==> src/rtl/wb_bridge_pkg.sv <==
// Shared types and Wishbone tag constants for the multi-master bridge and its arbiter.
package wb_bridge_pkg;

  typedef enum logic [1:0] {IDLE, ISSUE, WAIT, RESP} state_t;

  localparam logic [2:0] CTI_CLASSIC = 3'b000;
  localparam logic [2:0] CTI_CONST   = 3'b001;
  localparam logic [2:0] CTI_INCR    = 3'b010;
  localparam logic [2:0] CTI_END     = 3'b111;

  localparam logic [1:0] BTE_LINEAR  = 2'b00;
  localparam logic [1:0] BTE_WRAP4   = 2'b01;
  localparam logic [1:0] BTE_WRAP8   = 2'b10;
  localparam logic [1:0] BTE_WRAP16  = 2'b11;

endpackage

==> src/rtl/rr_arbiter.sv <==
// Combinational round-robin arbiter: one-hot grant to the first requester at or after ptr.
module rr_arbiter #(
  parameter int NUM_MASTERS = 2,
  parameter int PTR_W       = (NUM_MASTERS > 1) ? $clog2(NUM_MASTERS) : 1
) (
  input  logic [NUM_MASTERS-1:0] req,
  input  logic [PTR_W-1:0]       ptr,
  output logic [NUM_MASTERS-1:0] grant
);

  logic found;

  always_comb begin
    grant = '0;
    found = 1'b0;
    for (int i = 0; i < NUM_MASTERS; i++) begin
      automatic int idx = (int'(ptr) + i) % NUM_MASTERS;
      if (!found && req[idx]) begin
        grant[idx] = 1'b1;
        found      = 1'b1;
      end
    end
  end

endmodule

==> src/rtl/wb_multi_master_bridge.sv <==
// N-master to single-slave Wishbone bridge: round-robin grant with burst/atomic locking,
// registered one-cycle ack/err responses and a slave-ack timeout.
module wb_multi_master_bridge
  import wb_bridge_pkg::*;
#(
  parameter int NUM_MASTERS    = 2,
  parameter int ADDR_WIDTH     = 32,
  parameter int DATA_WIDTH     = 32,
  parameter int TIMEOUT_CYCLES = 255,
  localparam int SEL_WIDTH     = DATA_WIDTH / 8
) (
  input  logic                            clk,
  input  logic                            rst,
  input  logic [NUM_MASTERS-1:0]          m_cyc_i,
  input  logic [NUM_MASTERS-1:0]          m_stb_i,
  input  logic [NUM_MASTERS-1:0]          m_we_i,
  input  logic [NUM_MASTERS*ADDR_WIDTH-1:0] m_adr_i,
  input  logic [NUM_MASTERS*DATA_WIDTH-1:0] m_dat_i,
  input  logic [NUM_MASTERS*SEL_WIDTH-1:0]  m_sel_i,
  input  logic [NUM_MASTERS*3-1:0]        m_cti_i,
  input  logic [NUM_MASTERS*2-1:0]        m_bte_i,
  output logic [NUM_MASTERS*DATA_WIDTH-1:0] m_dat_o,
  output logic [NUM_MASTERS-1:0]          m_ack_o,
  output logic [NUM_MASTERS-1:0]          m_err_o,
  output logic                            s_cyc_o,
  output logic                            s_stb_o,
  output logic                            s_we_o,
  output logic [ADDR_WIDTH-1:0]           s_adr_o,
  output logic [DATA_WIDTH-1:0]           s_dat_o,
  output logic [SEL_WIDTH-1:0]            s_sel_o,
  input  logic [DATA_WIDTH-1:0]           s_dat_i,
  input  logic                            s_ack_i
);

  localparam int PTR_W = (NUM_MASTERS > 1) ? $clog2(NUM_MASTERS) : 1;
  localparam int CNT_W = (TIMEOUT_CYCLES > 0) ? $clog2(TIMEOUT_CYCLES + 1) : 1;
  localparam logic [CNT_W-1:0] CNT_MAX  = CNT_W'(TIMEOUT_CYCLES);
  localparam logic [PTR_W-1:0] LAST_IDX = PTR_W'(NUM_MASTERS - 1);

  state_t                 state, state_next;
  logic [PTR_W-1:0]       ptr, gidx, arb_idx;
  logic [NUM_MASTERS-1:0] req, arb_gnt;
  logic [CNT_W-1:0]       cnt;
  logic                   g_cyc, g_stb;
  logic                   latch, take_ack, take_err, release_g;
  logic                   eob, unused_tags;

  assign req   = m_cyc_i & m_stb_i;
  assign g_cyc = m_cyc_i[gidx];
  assign g_stb = m_stb_i[gidx];

  // Burst tags carry no behaviour here: the grant follows m_cyc_i alone.
  assign eob         = (m_cti_i[gidx*3 +: 3] == CTI_END);
  assign unused_tags = ^{eob, m_bte_i};

  rr_arbiter #(.NUM_MASTERS(NUM_MASTERS), .PTR_W(PTR_W)) u_arb (
    .req   (req),
    .ptr   (ptr),
    .grant (arb_gnt)
  );

  always_comb begin
    arb_idx = '0;
    for (int i = 0; i < NUM_MASTERS; i++)
      if (arb_gnt[i]) arb_idx = PTR_W'(i);
  end

  always_ff @(posedge clk) begin
    if (rst) state <= IDLE;
    else     state <= state_next;
  end

  always_comb begin
    state_next = state;
    latch      = 1'b0;
    take_ack   = 1'b0;
    take_err   = 1'b0;
    release_g  = 1'b0;
    unique case (state)
      IDLE:  if (|req) state_next = ISSUE;
      ISSUE: begin
        if (!g_cyc) begin
          release_g  = 1'b1;
          state_next = IDLE;
        end else if (g_stb) begin
          latch      = 1'b1;
          state_next = WAIT;
        end
      end
      WAIT: begin
        // A master abort wins over a same-cycle slave ack, which is then dropped.
        if (!g_cyc) begin
          release_g  = 1'b1;
          state_next = IDLE;
        end else if (s_ack_i) begin
          take_ack   = 1'b1;
          state_next = RESP;
        end else if (TIMEOUT_CYCLES != 0 && cnt == CNT_MAX) begin
          take_err   = 1'b1;
          state_next = RESP;
        end
      end
      RESP: begin
        if (g_cyc) begin
          state_next = ISSUE;
        end else begin
          release_g  = 1'b1;
          state_next = IDLE;
        end
      end
      default: state_next = IDLE;
    endcase
  end

  always_ff @(posedge clk) begin
    if (rst) begin
      ptr     <= '0;
      gidx    <= '0;
      cnt     <= '0;
      s_cyc_o <= 1'b0;
      s_stb_o <= 1'b0;
      s_we_o  <= 1'b0;
      s_adr_o <= '0;
      s_dat_o <= '0;
      s_sel_o <= '0;
      m_ack_o <= '0;
      m_err_o <= '0;
      m_dat_o <= '0;
    end else begin
      m_ack_o <= '0;
      m_err_o <= '0;
      if (state == IDLE && |req) begin
        gidx    <= arb_idx;
        s_cyc_o <= 1'b1;
      end
      if (latch) begin
        s_stb_o <= 1'b1;
        s_we_o  <= m_we_i[gidx];
        s_adr_o <= m_adr_i[gidx*ADDR_WIDTH +: ADDR_WIDTH];
        s_dat_o <= m_dat_i[gidx*DATA_WIDTH +: DATA_WIDTH];
        s_sel_o <= m_sel_i[gidx*SEL_WIDTH +: SEL_WIDTH];
        cnt     <= '0;
      end else if (state == WAIT) begin
        cnt <= cnt + 1'b1;
      end
      if (take_ack || take_err) begin
        s_stb_o       <= 1'b0;
        m_ack_o[gidx] <= take_ack;
        m_err_o[gidx] <= take_err;
        m_dat_o[gidx*DATA_WIDTH +: DATA_WIDTH] <= take_ack ? s_dat_i : '0;
      end
      if (release_g) begin
        s_cyc_o <= 1'b0;
        s_stb_o <= 1'b0;
        ptr     <= (gidx == LAST_IDX) ? '0 : gidx + 1'b1;
      end
    end
  end

endmodule

==> config.mk <==
export PLATFORM = ihp-sg13g2
export DESIGN_NAME = wb_multi_master_bridge
export DESIGN_NICKNAME = d
export VERILOG_FILES = /design/src/rtl/wb_bridge_pkg.sv /design/src/rtl/rr_arbiter.sv /design/src/rtl/wb_multi_master_bridge.sv
export SDC_FILE = /design/constraint.sdc
export NUM_CORES = 1
export LEC_CHECK = 0
export BUFFER_PORTS_ARGS = -buffer_cell sg13g2_buf_2
export CORE_MARGIN = 20
export CORE_UTILIZATION = 45
export DETAILED_ROUTE_END_ITERATION = 16
export PLACE_DENSITY = 0.76
export SLEW_MARGIN = 20
export SYNTH_ARGS = -nofsm -noshare
export SYNTH_HDL_FRONTEND = slang
export SYNTH_SLANG_ARGS = --single-unit
==> constraint.sdc <==
create_clock -name clk -period 2.7 [get_ports clk]
set_input_delay 0.27 -clock clk [delete_from_list [all_inputs] [get_ports clk]]
set_output_delay 0.27 -clock clk [all_outputs]
set_load 0.01 [all_outputs]
==> impl_metrics.json, run 1 <==
{
  "initial_core_util": 0.467,
  "post_drt_wl_per_cell_um": 26.1,
  "netlist_area_um2": 14000,
  "status": "complete, but fails checks",
  "hp-class": "in2reg",
  "grt_pass1_wl_mm": 52.1,
  "synth_comb_area_leader": "simple AND/OR/NAND/NOR gates",
  "power_uw": 6060,
  "tightest_slew_ns": 0.292,
  "synth-main-ff-cell": "dfrbpq_1",
  "yosysWarnings": 1,
  "setup_viol": 0,
  "die-height_um": 216,
  "crit_arrival_ns": 1.82,
  "finalCritPeriodShare": 0.586,
  "grt_max_degree": 17,
  "dp_cells": 1257,
  "cp-start-kind": "flop",
  "hold_depth": 3,
  "gp_congestion": 0.643,
  "vdd_drop_max_mv": 3.62,
  "cp_max_fo": 8,
  "drive_gt1_frac": 0.296,
  "worstSetupPathType": "reg2reg",
  "n_fill_cell": 1577,
  "clk_latency_ns": 0.36,
  "cts-resized-gates": 0,
  "worst_setup_path_end_kind": "flop",
  "postRouteAntennaNets": 0,
  "postCtsSetupRepairBufs": 0,
  "setup_tns_ns": 0,
  "relSlewSlack": 0.884,
  "via_per_inst": 5.29,
  "nWellTaps": 0,
  "die_width_um": 216,
  "die_area_um2": 46700,
  "io-pin-count": 326,
  "fin_nets": 1495,
  "synthSimpleGateAreaFrac": 0.196,
  "postSynthAreaPerCell_um2": 18.1,
  "synth.distinct_cells": 33,
  "cts_buffer_depth": 3,
  "drc": 0,
  "grt_usage": 0.0961,
  "clk_pin_slew_ns": 0.03,
  "ys_seq_elements": 151,
  "htree_levels": 5,
  "synth_xor_xnor_area_share": 0.00728,
  "final_util": 0.639,
  "wl_mm": 34.3,
  "stdcell_count": 1315,
  "synth_compound_area_frac": 0.0943,
  "grt_overflow_total": 0,
  "rsz0062_at_grt": "false",
  "fmax_ghz": 0.632,
  "finalClockSkew_ns": 0.00308,
  "holdBufCountCts": 0,
  "netlist_instances": 770,
  "maxCapViolCount": 0,
  "clock-sinks": 151,
  "power.leakage_uw": 0.786,
  "drtIter0Drc": 341,
  "num_vias": 6957,
  "power.density_nw_per_um2": 318,
  "worstPathRequired_ns": 2.94,
  "rows": 45,
  "synth_seq_area_share": 0.530,
  "port_buffers": 315,
  "cts-root-buf": "buf_8",
  "grt_antenna_before_repair": 0,
  "fin_crit_ns": 1.58,
  "drv_fanout": 1,
  "core_um2": 29900,
  "dr.pass1.iters": 4,
  "r2r_cells": 7,
  "cts_buffers": 49,
  "grt_pass1_vias": 7467,
  "antennaDiodeCount": 0,
  "detailed_place_hpwl_mm": 28.2,
  "violations": "max-fanout violations",
  "slew_violations": 0,
  "cts_tree": "built",
  "hold_violations": 0,
  "synthMuxAreaShare": 0.0924,
  "area_growth_pct": 36.8
}
==> Yosys cell counts (all sizes together) (2+ instances only) <==
| master | instances | area share |
|---|---|---|
| a21oi | 70 | 0.046 |
| a221oi | 2 | 0.0021 |
| and3 | 2 | 0.0018 |
| and4 | 3 | 0.0031 |
| buf | 77 | 0.078 |
| dfrbpq | 151 | 0.53 |
| inv | 4 | 0.0016 |
| mux2 | 71 | 0.092 |
| nand2 | 5 | 0.0026 |
| nand2b | 5 | 0.0033 |
| nand3 | 70 | 0.046 |
| nand4 | 3 | 0.0023 |
| nor2 | 150 | 0.081 |
| nor2b | 3 | 0.0022 |
| nor3 | 71 | 0.051 |
| nor4 | 2 | 0.0016 |
| o21ai | 70 | 0.046 |
| xnor2 | 4 | 0.0042 |
| xor2 | 3 | 0.0031 |
==> where the power goes <==
part           total (uW)  internal, uW  switching (uW)
logic                 411           199             212
registers            3120          3100            20.2
clock network        2530          1760             763
total                6060          5070             995
==> per-layer routing <==
metal | global-route usage | wire, um | vias to the layer above
Metal5 | 0 | 14 | -
Metal4 | 0.000468 | 456 | 2
Metal2 | 0.221 | 16900 | 3144
Metal3 | 0.168 | 16900 | 98
Metal1 | - | - | 3713
==> area by class of cell <==
class / count / area, um2 / area share
flip-flops and latches: 151 / 7400 / 0.388
multi-input cells: 537 / 5440 / 0.285
repair buffers: 414 / 3580 / 0.187
clock buffers: 49 / 1500 / 0.0788
tie cells: 151 / 1100 / 0.0574
clock inverters: 9 / 49.0 / 0.00257
inverters: 4 / 21.8 / 0.00114
==> final timing paths <==
check | startpoint | end | slack [ns]
max | gidx$_SDFFE_PP0P_ | s_adr_o[23]$_SDFFE_PP0P_ | 1.12
min | s_dat_i[18] | m_dat_o[18]$_SDFFE_PP0P_ | 0.09
max reg2reg | gidx$_SDFFE_PP0P_ | s_adr_o[23]$_SDFFE_PP0P_ | 1.12
min reg2reg | m_dat_o[4]$_SDFFE_PP0P_ | m_dat_o[4]$_SDFFE_PP0P_ | 0.31
==> cells in the final DEF, fill, tap and decap left out, types with 5 or more instances in the layout <==
master,netlist,layout
buf_2,13,316
dfrbpq_1,151,151
tiehi,1,151
nor2_1,140,140
buf_1,28,98
nand3_1,70,70
o21ai_1,70,70
mux2_1,70,70
a21oi_1,69,69
nor3_1,61,61
buf_8,20,33
buf_16,2,16
inv_1,4,13
nor2_2,10,10
nor3_2,10,10
nand2_1,5,5
nand2b_1,5,5
==> worst max-delay path, stage by stage (launching register included) <==
cell,delay (ns)
dfrbpq_1,0.26
buf_1,0.18
buf_1,0.23
buf_1,0.20
buf_1,0.24
mux2_1,0.22
nor2_1,0.08
nor3_2,0.04
==> per-stage QoR <==
step                      setup slack [ns]  hold WS, ns  cell area [um2]
after detailed placement              1.10        0.300            17500
after CTS                             1.08       0.0681            19100
final                                 1.12       0.0937            19100
after global routing                 0.967       0.0647            19100
after floorplan                       1.65        0.295            15000
after global placement                1.13        0.294            17500
==> flip-flops by register name, summed over array words and instances, names as in the netlist <==
signal   cells
cnt          8
gidx         1
m_ack_o      2
m_dat_o     64
m_err_o      2
ptr          1
s_adr_o     32
s_cyc_o      1
s_dat_o     32
s_sel_o      4
s_stb_o      1
s_we_o       1
state        2
==> cell families after synthesis <==
kind of cell,Yosys count
buffers and inverters,81
AO/OA/AOI/OAI,143
AND/OR/NAND/NOR,316
flip-flops,151
other,1
XOR/XNOR,7
multiplexers,71
Note: power is estimated with default switching activity, not from simulation.
==> inputs of run 2 (changes only) <==
--- a/config.mk
+++ b/config.mk
@@ -9,7 +9,7 @@
 export CORE_MARGIN = 20
 export CORE_UTILIZATION = 45
 export DETAILED_ROUTE_END_ITERATION = 16
-export PLACE_DENSITY = 0.76
+export PLACE_DENSITY = 0.79
 export SLEW_MARGIN = 20
 export SYNTH_ARGS = -nofsm -noshare
 export SYNTH_HDL_FRONTEND = slang
==> constraint.sdc (replaced) <==
create_clock -name clk -period 1.3 [get_ports clk]
set_input_delay 0.13 -clock clk [delete_from_list [all_inputs] [get_ports clk]]
set_output_delay 0.13 -clock clk [all_outputs]
set_load 0.01 [all_outputs]
==> impl_metrics.json, run 2 (synthesis results as in run 1) <==
{
  "status": "complete, but fails checks",
  "violations": "max-fanout violations",
  "vdd_drop_max_mv": 6.25,
  "fin_hold_ws_ns": 0.0554,
  "drive_gt1_frac": 0.319,
  "worst_setup_path_end_kind": "flop",
  "crit_arrival_ns": 1.49,
  "power_uw": 12700,
  "drv_fanout": 1,
  "worstPathRequired_ns": 1.53,
  "clk_latency_ns": 0.36,
  "maxCapViolCount": 0,
  "nWellTaps": 0,
  "mostFrequentLayoutCells": "buf_2 (342), dfrbpq_1 (151), tiehi (151), nor2_1 (140), buf_1 (75)",
  "p_comb_frac": 0.076,
  "die_area_um2": 46700,
  "reg2reg_slack_ns": 0.04,
  "hold_violations": 0,
  "postRouteAntennaNets": 0,
  "final_common_cell": "buf_2",
  "grt_pass1_wl_mm": 55.1,
  "slew_violations": 0,
  "via_per_inst": 5.34,
  "finalClockSkew_ns": 0.00525,
  "slowest_delay_ns": 0.23,
  "dpl_worst_slack_ns": 0.0418,
  "antennaDiodeCount": 0,
  "cts_buffers": 49,
  "wl_mm": 36.6,
  "p_switching_uw": 2130,
  "dr.pass1.iters": 5,
  "htree_levels": 5,
  "fin_crit_ns": 1.26,
  "power_frac_seq": 0.509,
  "seqCellArea_um2": 7400,
  "power.density_nw_per_um2": 635,
  "clk_pin_slew_ns": 0.02,
  "grt_pass1_vias": 7670,
  "die-height_um": 216,
  "cp_cell_sequence": "and4_2 -> a21oi_2 -> buf_4 -> buf_1 -> o21ai_1 -> a21oi_1",
  "fin_nets": 1551,
  "stdcell_count": 1371,
  "timing.final.ws_setup_ns": 0.0406,
  "fmax_ghz": 0.794,
  "grt_antenna_before_repair": 0,
  "multiInputGateArea_um2": 5450,
  "post_drt_wl_per_cell_um": 26.7,
  "setup_viol": 0,
  "power.share.clock": 0.415,
  "cts-root-buf": "buf_8",
  "n_fill_cell": 1423,
  "grt_usage": 0.102,
  "rsz0062_at_grt": "true",
  "num_vias": 7324,
  "switching_share": 0.167,
  "grt_max_degree": 17,
  "dp_cells": 1276,
  "regMostFlops": "m_dat_o",
  "gp_congestion": 0.647,
  "drtIter0Drc": 339,
  "power.leakage_uw": 0.765,
  "cp_max_fo": 8,
  "area_growth_pct": 43.7,
  "setup_tns_ns": 0,
  "cp-start-kind": "flop",
  "io-pin-count": 326,
  "die_width_um": 216,
  "tightest_slew_ns": 0.286,
  "detailed_place_hpwl_mm": 28.7,
  "grt_overflow_total": 0,
  "port_buffers": 315,
  "initial_core_util": 0.467,
  "hp-class": "in2reg",
  "cts_tree": "built",
  "cts_buffer_depth": 3,
  "p_int_uw": 10600,
  "top_regs": "m_dat_o x64, s_adr_o x32, s_dat_o x32",
  "core_um2": 29900,
  "largest_reg_flops": 64,
  "worstSetupPathType": "reg2reg",
  "rows": 45,
  "finalCritPeriodShare": 0.969,
  "clock-sinks": 151,
  "drc": 0,
  "relSlewSlack": 0.886,
  "critPathSlowestCell": "dfrbpq_1"
}
## run 2: changes by cell type in the layout (fill, tap and decap cells not counted)
cell	change
buf_1	-23
and4_2	+1
buf_2	+26
nand2b_1	-1
nand2b_2	+1
buf_4	+13
and4_1	-1
buf_8	+6
and2_1	-1
dlygate4sd3_1	+34
and2_2	+1
## run 2: cell type report
type	instances	share of cell area
tie cells	151	0.0547
inverters	4	0.00109
clock buffers	49	0.0750
flip-flops and latches	151	0.369
multi-input cells	537	0.272
repair buffers	470	0.226
clock inverters	9	0.00244
## run 2: repair_timing
action	in CTS	in global routing
endpoints found under the hold margin	65	0
setup endpoints to repair	0	31
setup buffers	0	3
gates resized for setup	0	9
hold buffers	34	0
## run 2: final timing paths
check / from / to / cells past startpoint
worst max-delay path: cnt[1]$_SDFFE_PP0P_ / m_dat_o[59]$_SDFFE_PP0P_ / 6
worst min-delay path: m_dat_i[12] / s_dat_o[12]$_SDFFE_PP0P_ / 4
worst max register to register: cnt[1]$_SDFFE_PP0P_ / m_dat_o[59]$_SDFFE_PP0P_ / 6
worst min register to register: m_dat_o[54]$_SDFFE_PP0P_ / m_dat_o[54]$_SDFFE_PP0P_ / 2
## run 2: worst max-delay path, delay by kind of cell, from the launching register on
kind / cells / cell delay [ns]
compound gates: 3 / 0.41
buf+inv: 2 / 0.28
flops: 1 / 0.23
simple gates: 1 / 0.22
## run 2: power groups by stage
stage	registers [uW]	logic, uW	clock network [uW]
after global routing	6490	1060	5550
final	6480	973	5280
after CTS	6480	951	5320
after global placement	6530	873	0
after floorplan	6550	505	0
after detailed placement	6540	881	0
## run 2: metal layers
layer   part of all wire  vias to the layer above  global-route usage  routed length, um
Metal1                 -                     3841                   -                  -
Metal3              0.47                      132               0.170              17000
Metal4             0.020                        0             0.00169                720
Metal2              0.51                     3351               0.244              18800
Metal5                 0                        -                   0                  0
## run 2: through the flow
stage | instance area (um2) | util
global placement | 17900 | 0.599
global route | 20100 | 0.671
CTS | 20000 | 0.669
floorplan | 15000 | -
finish | 20100 | 0.671
detailed placement | 17900 | 0.599
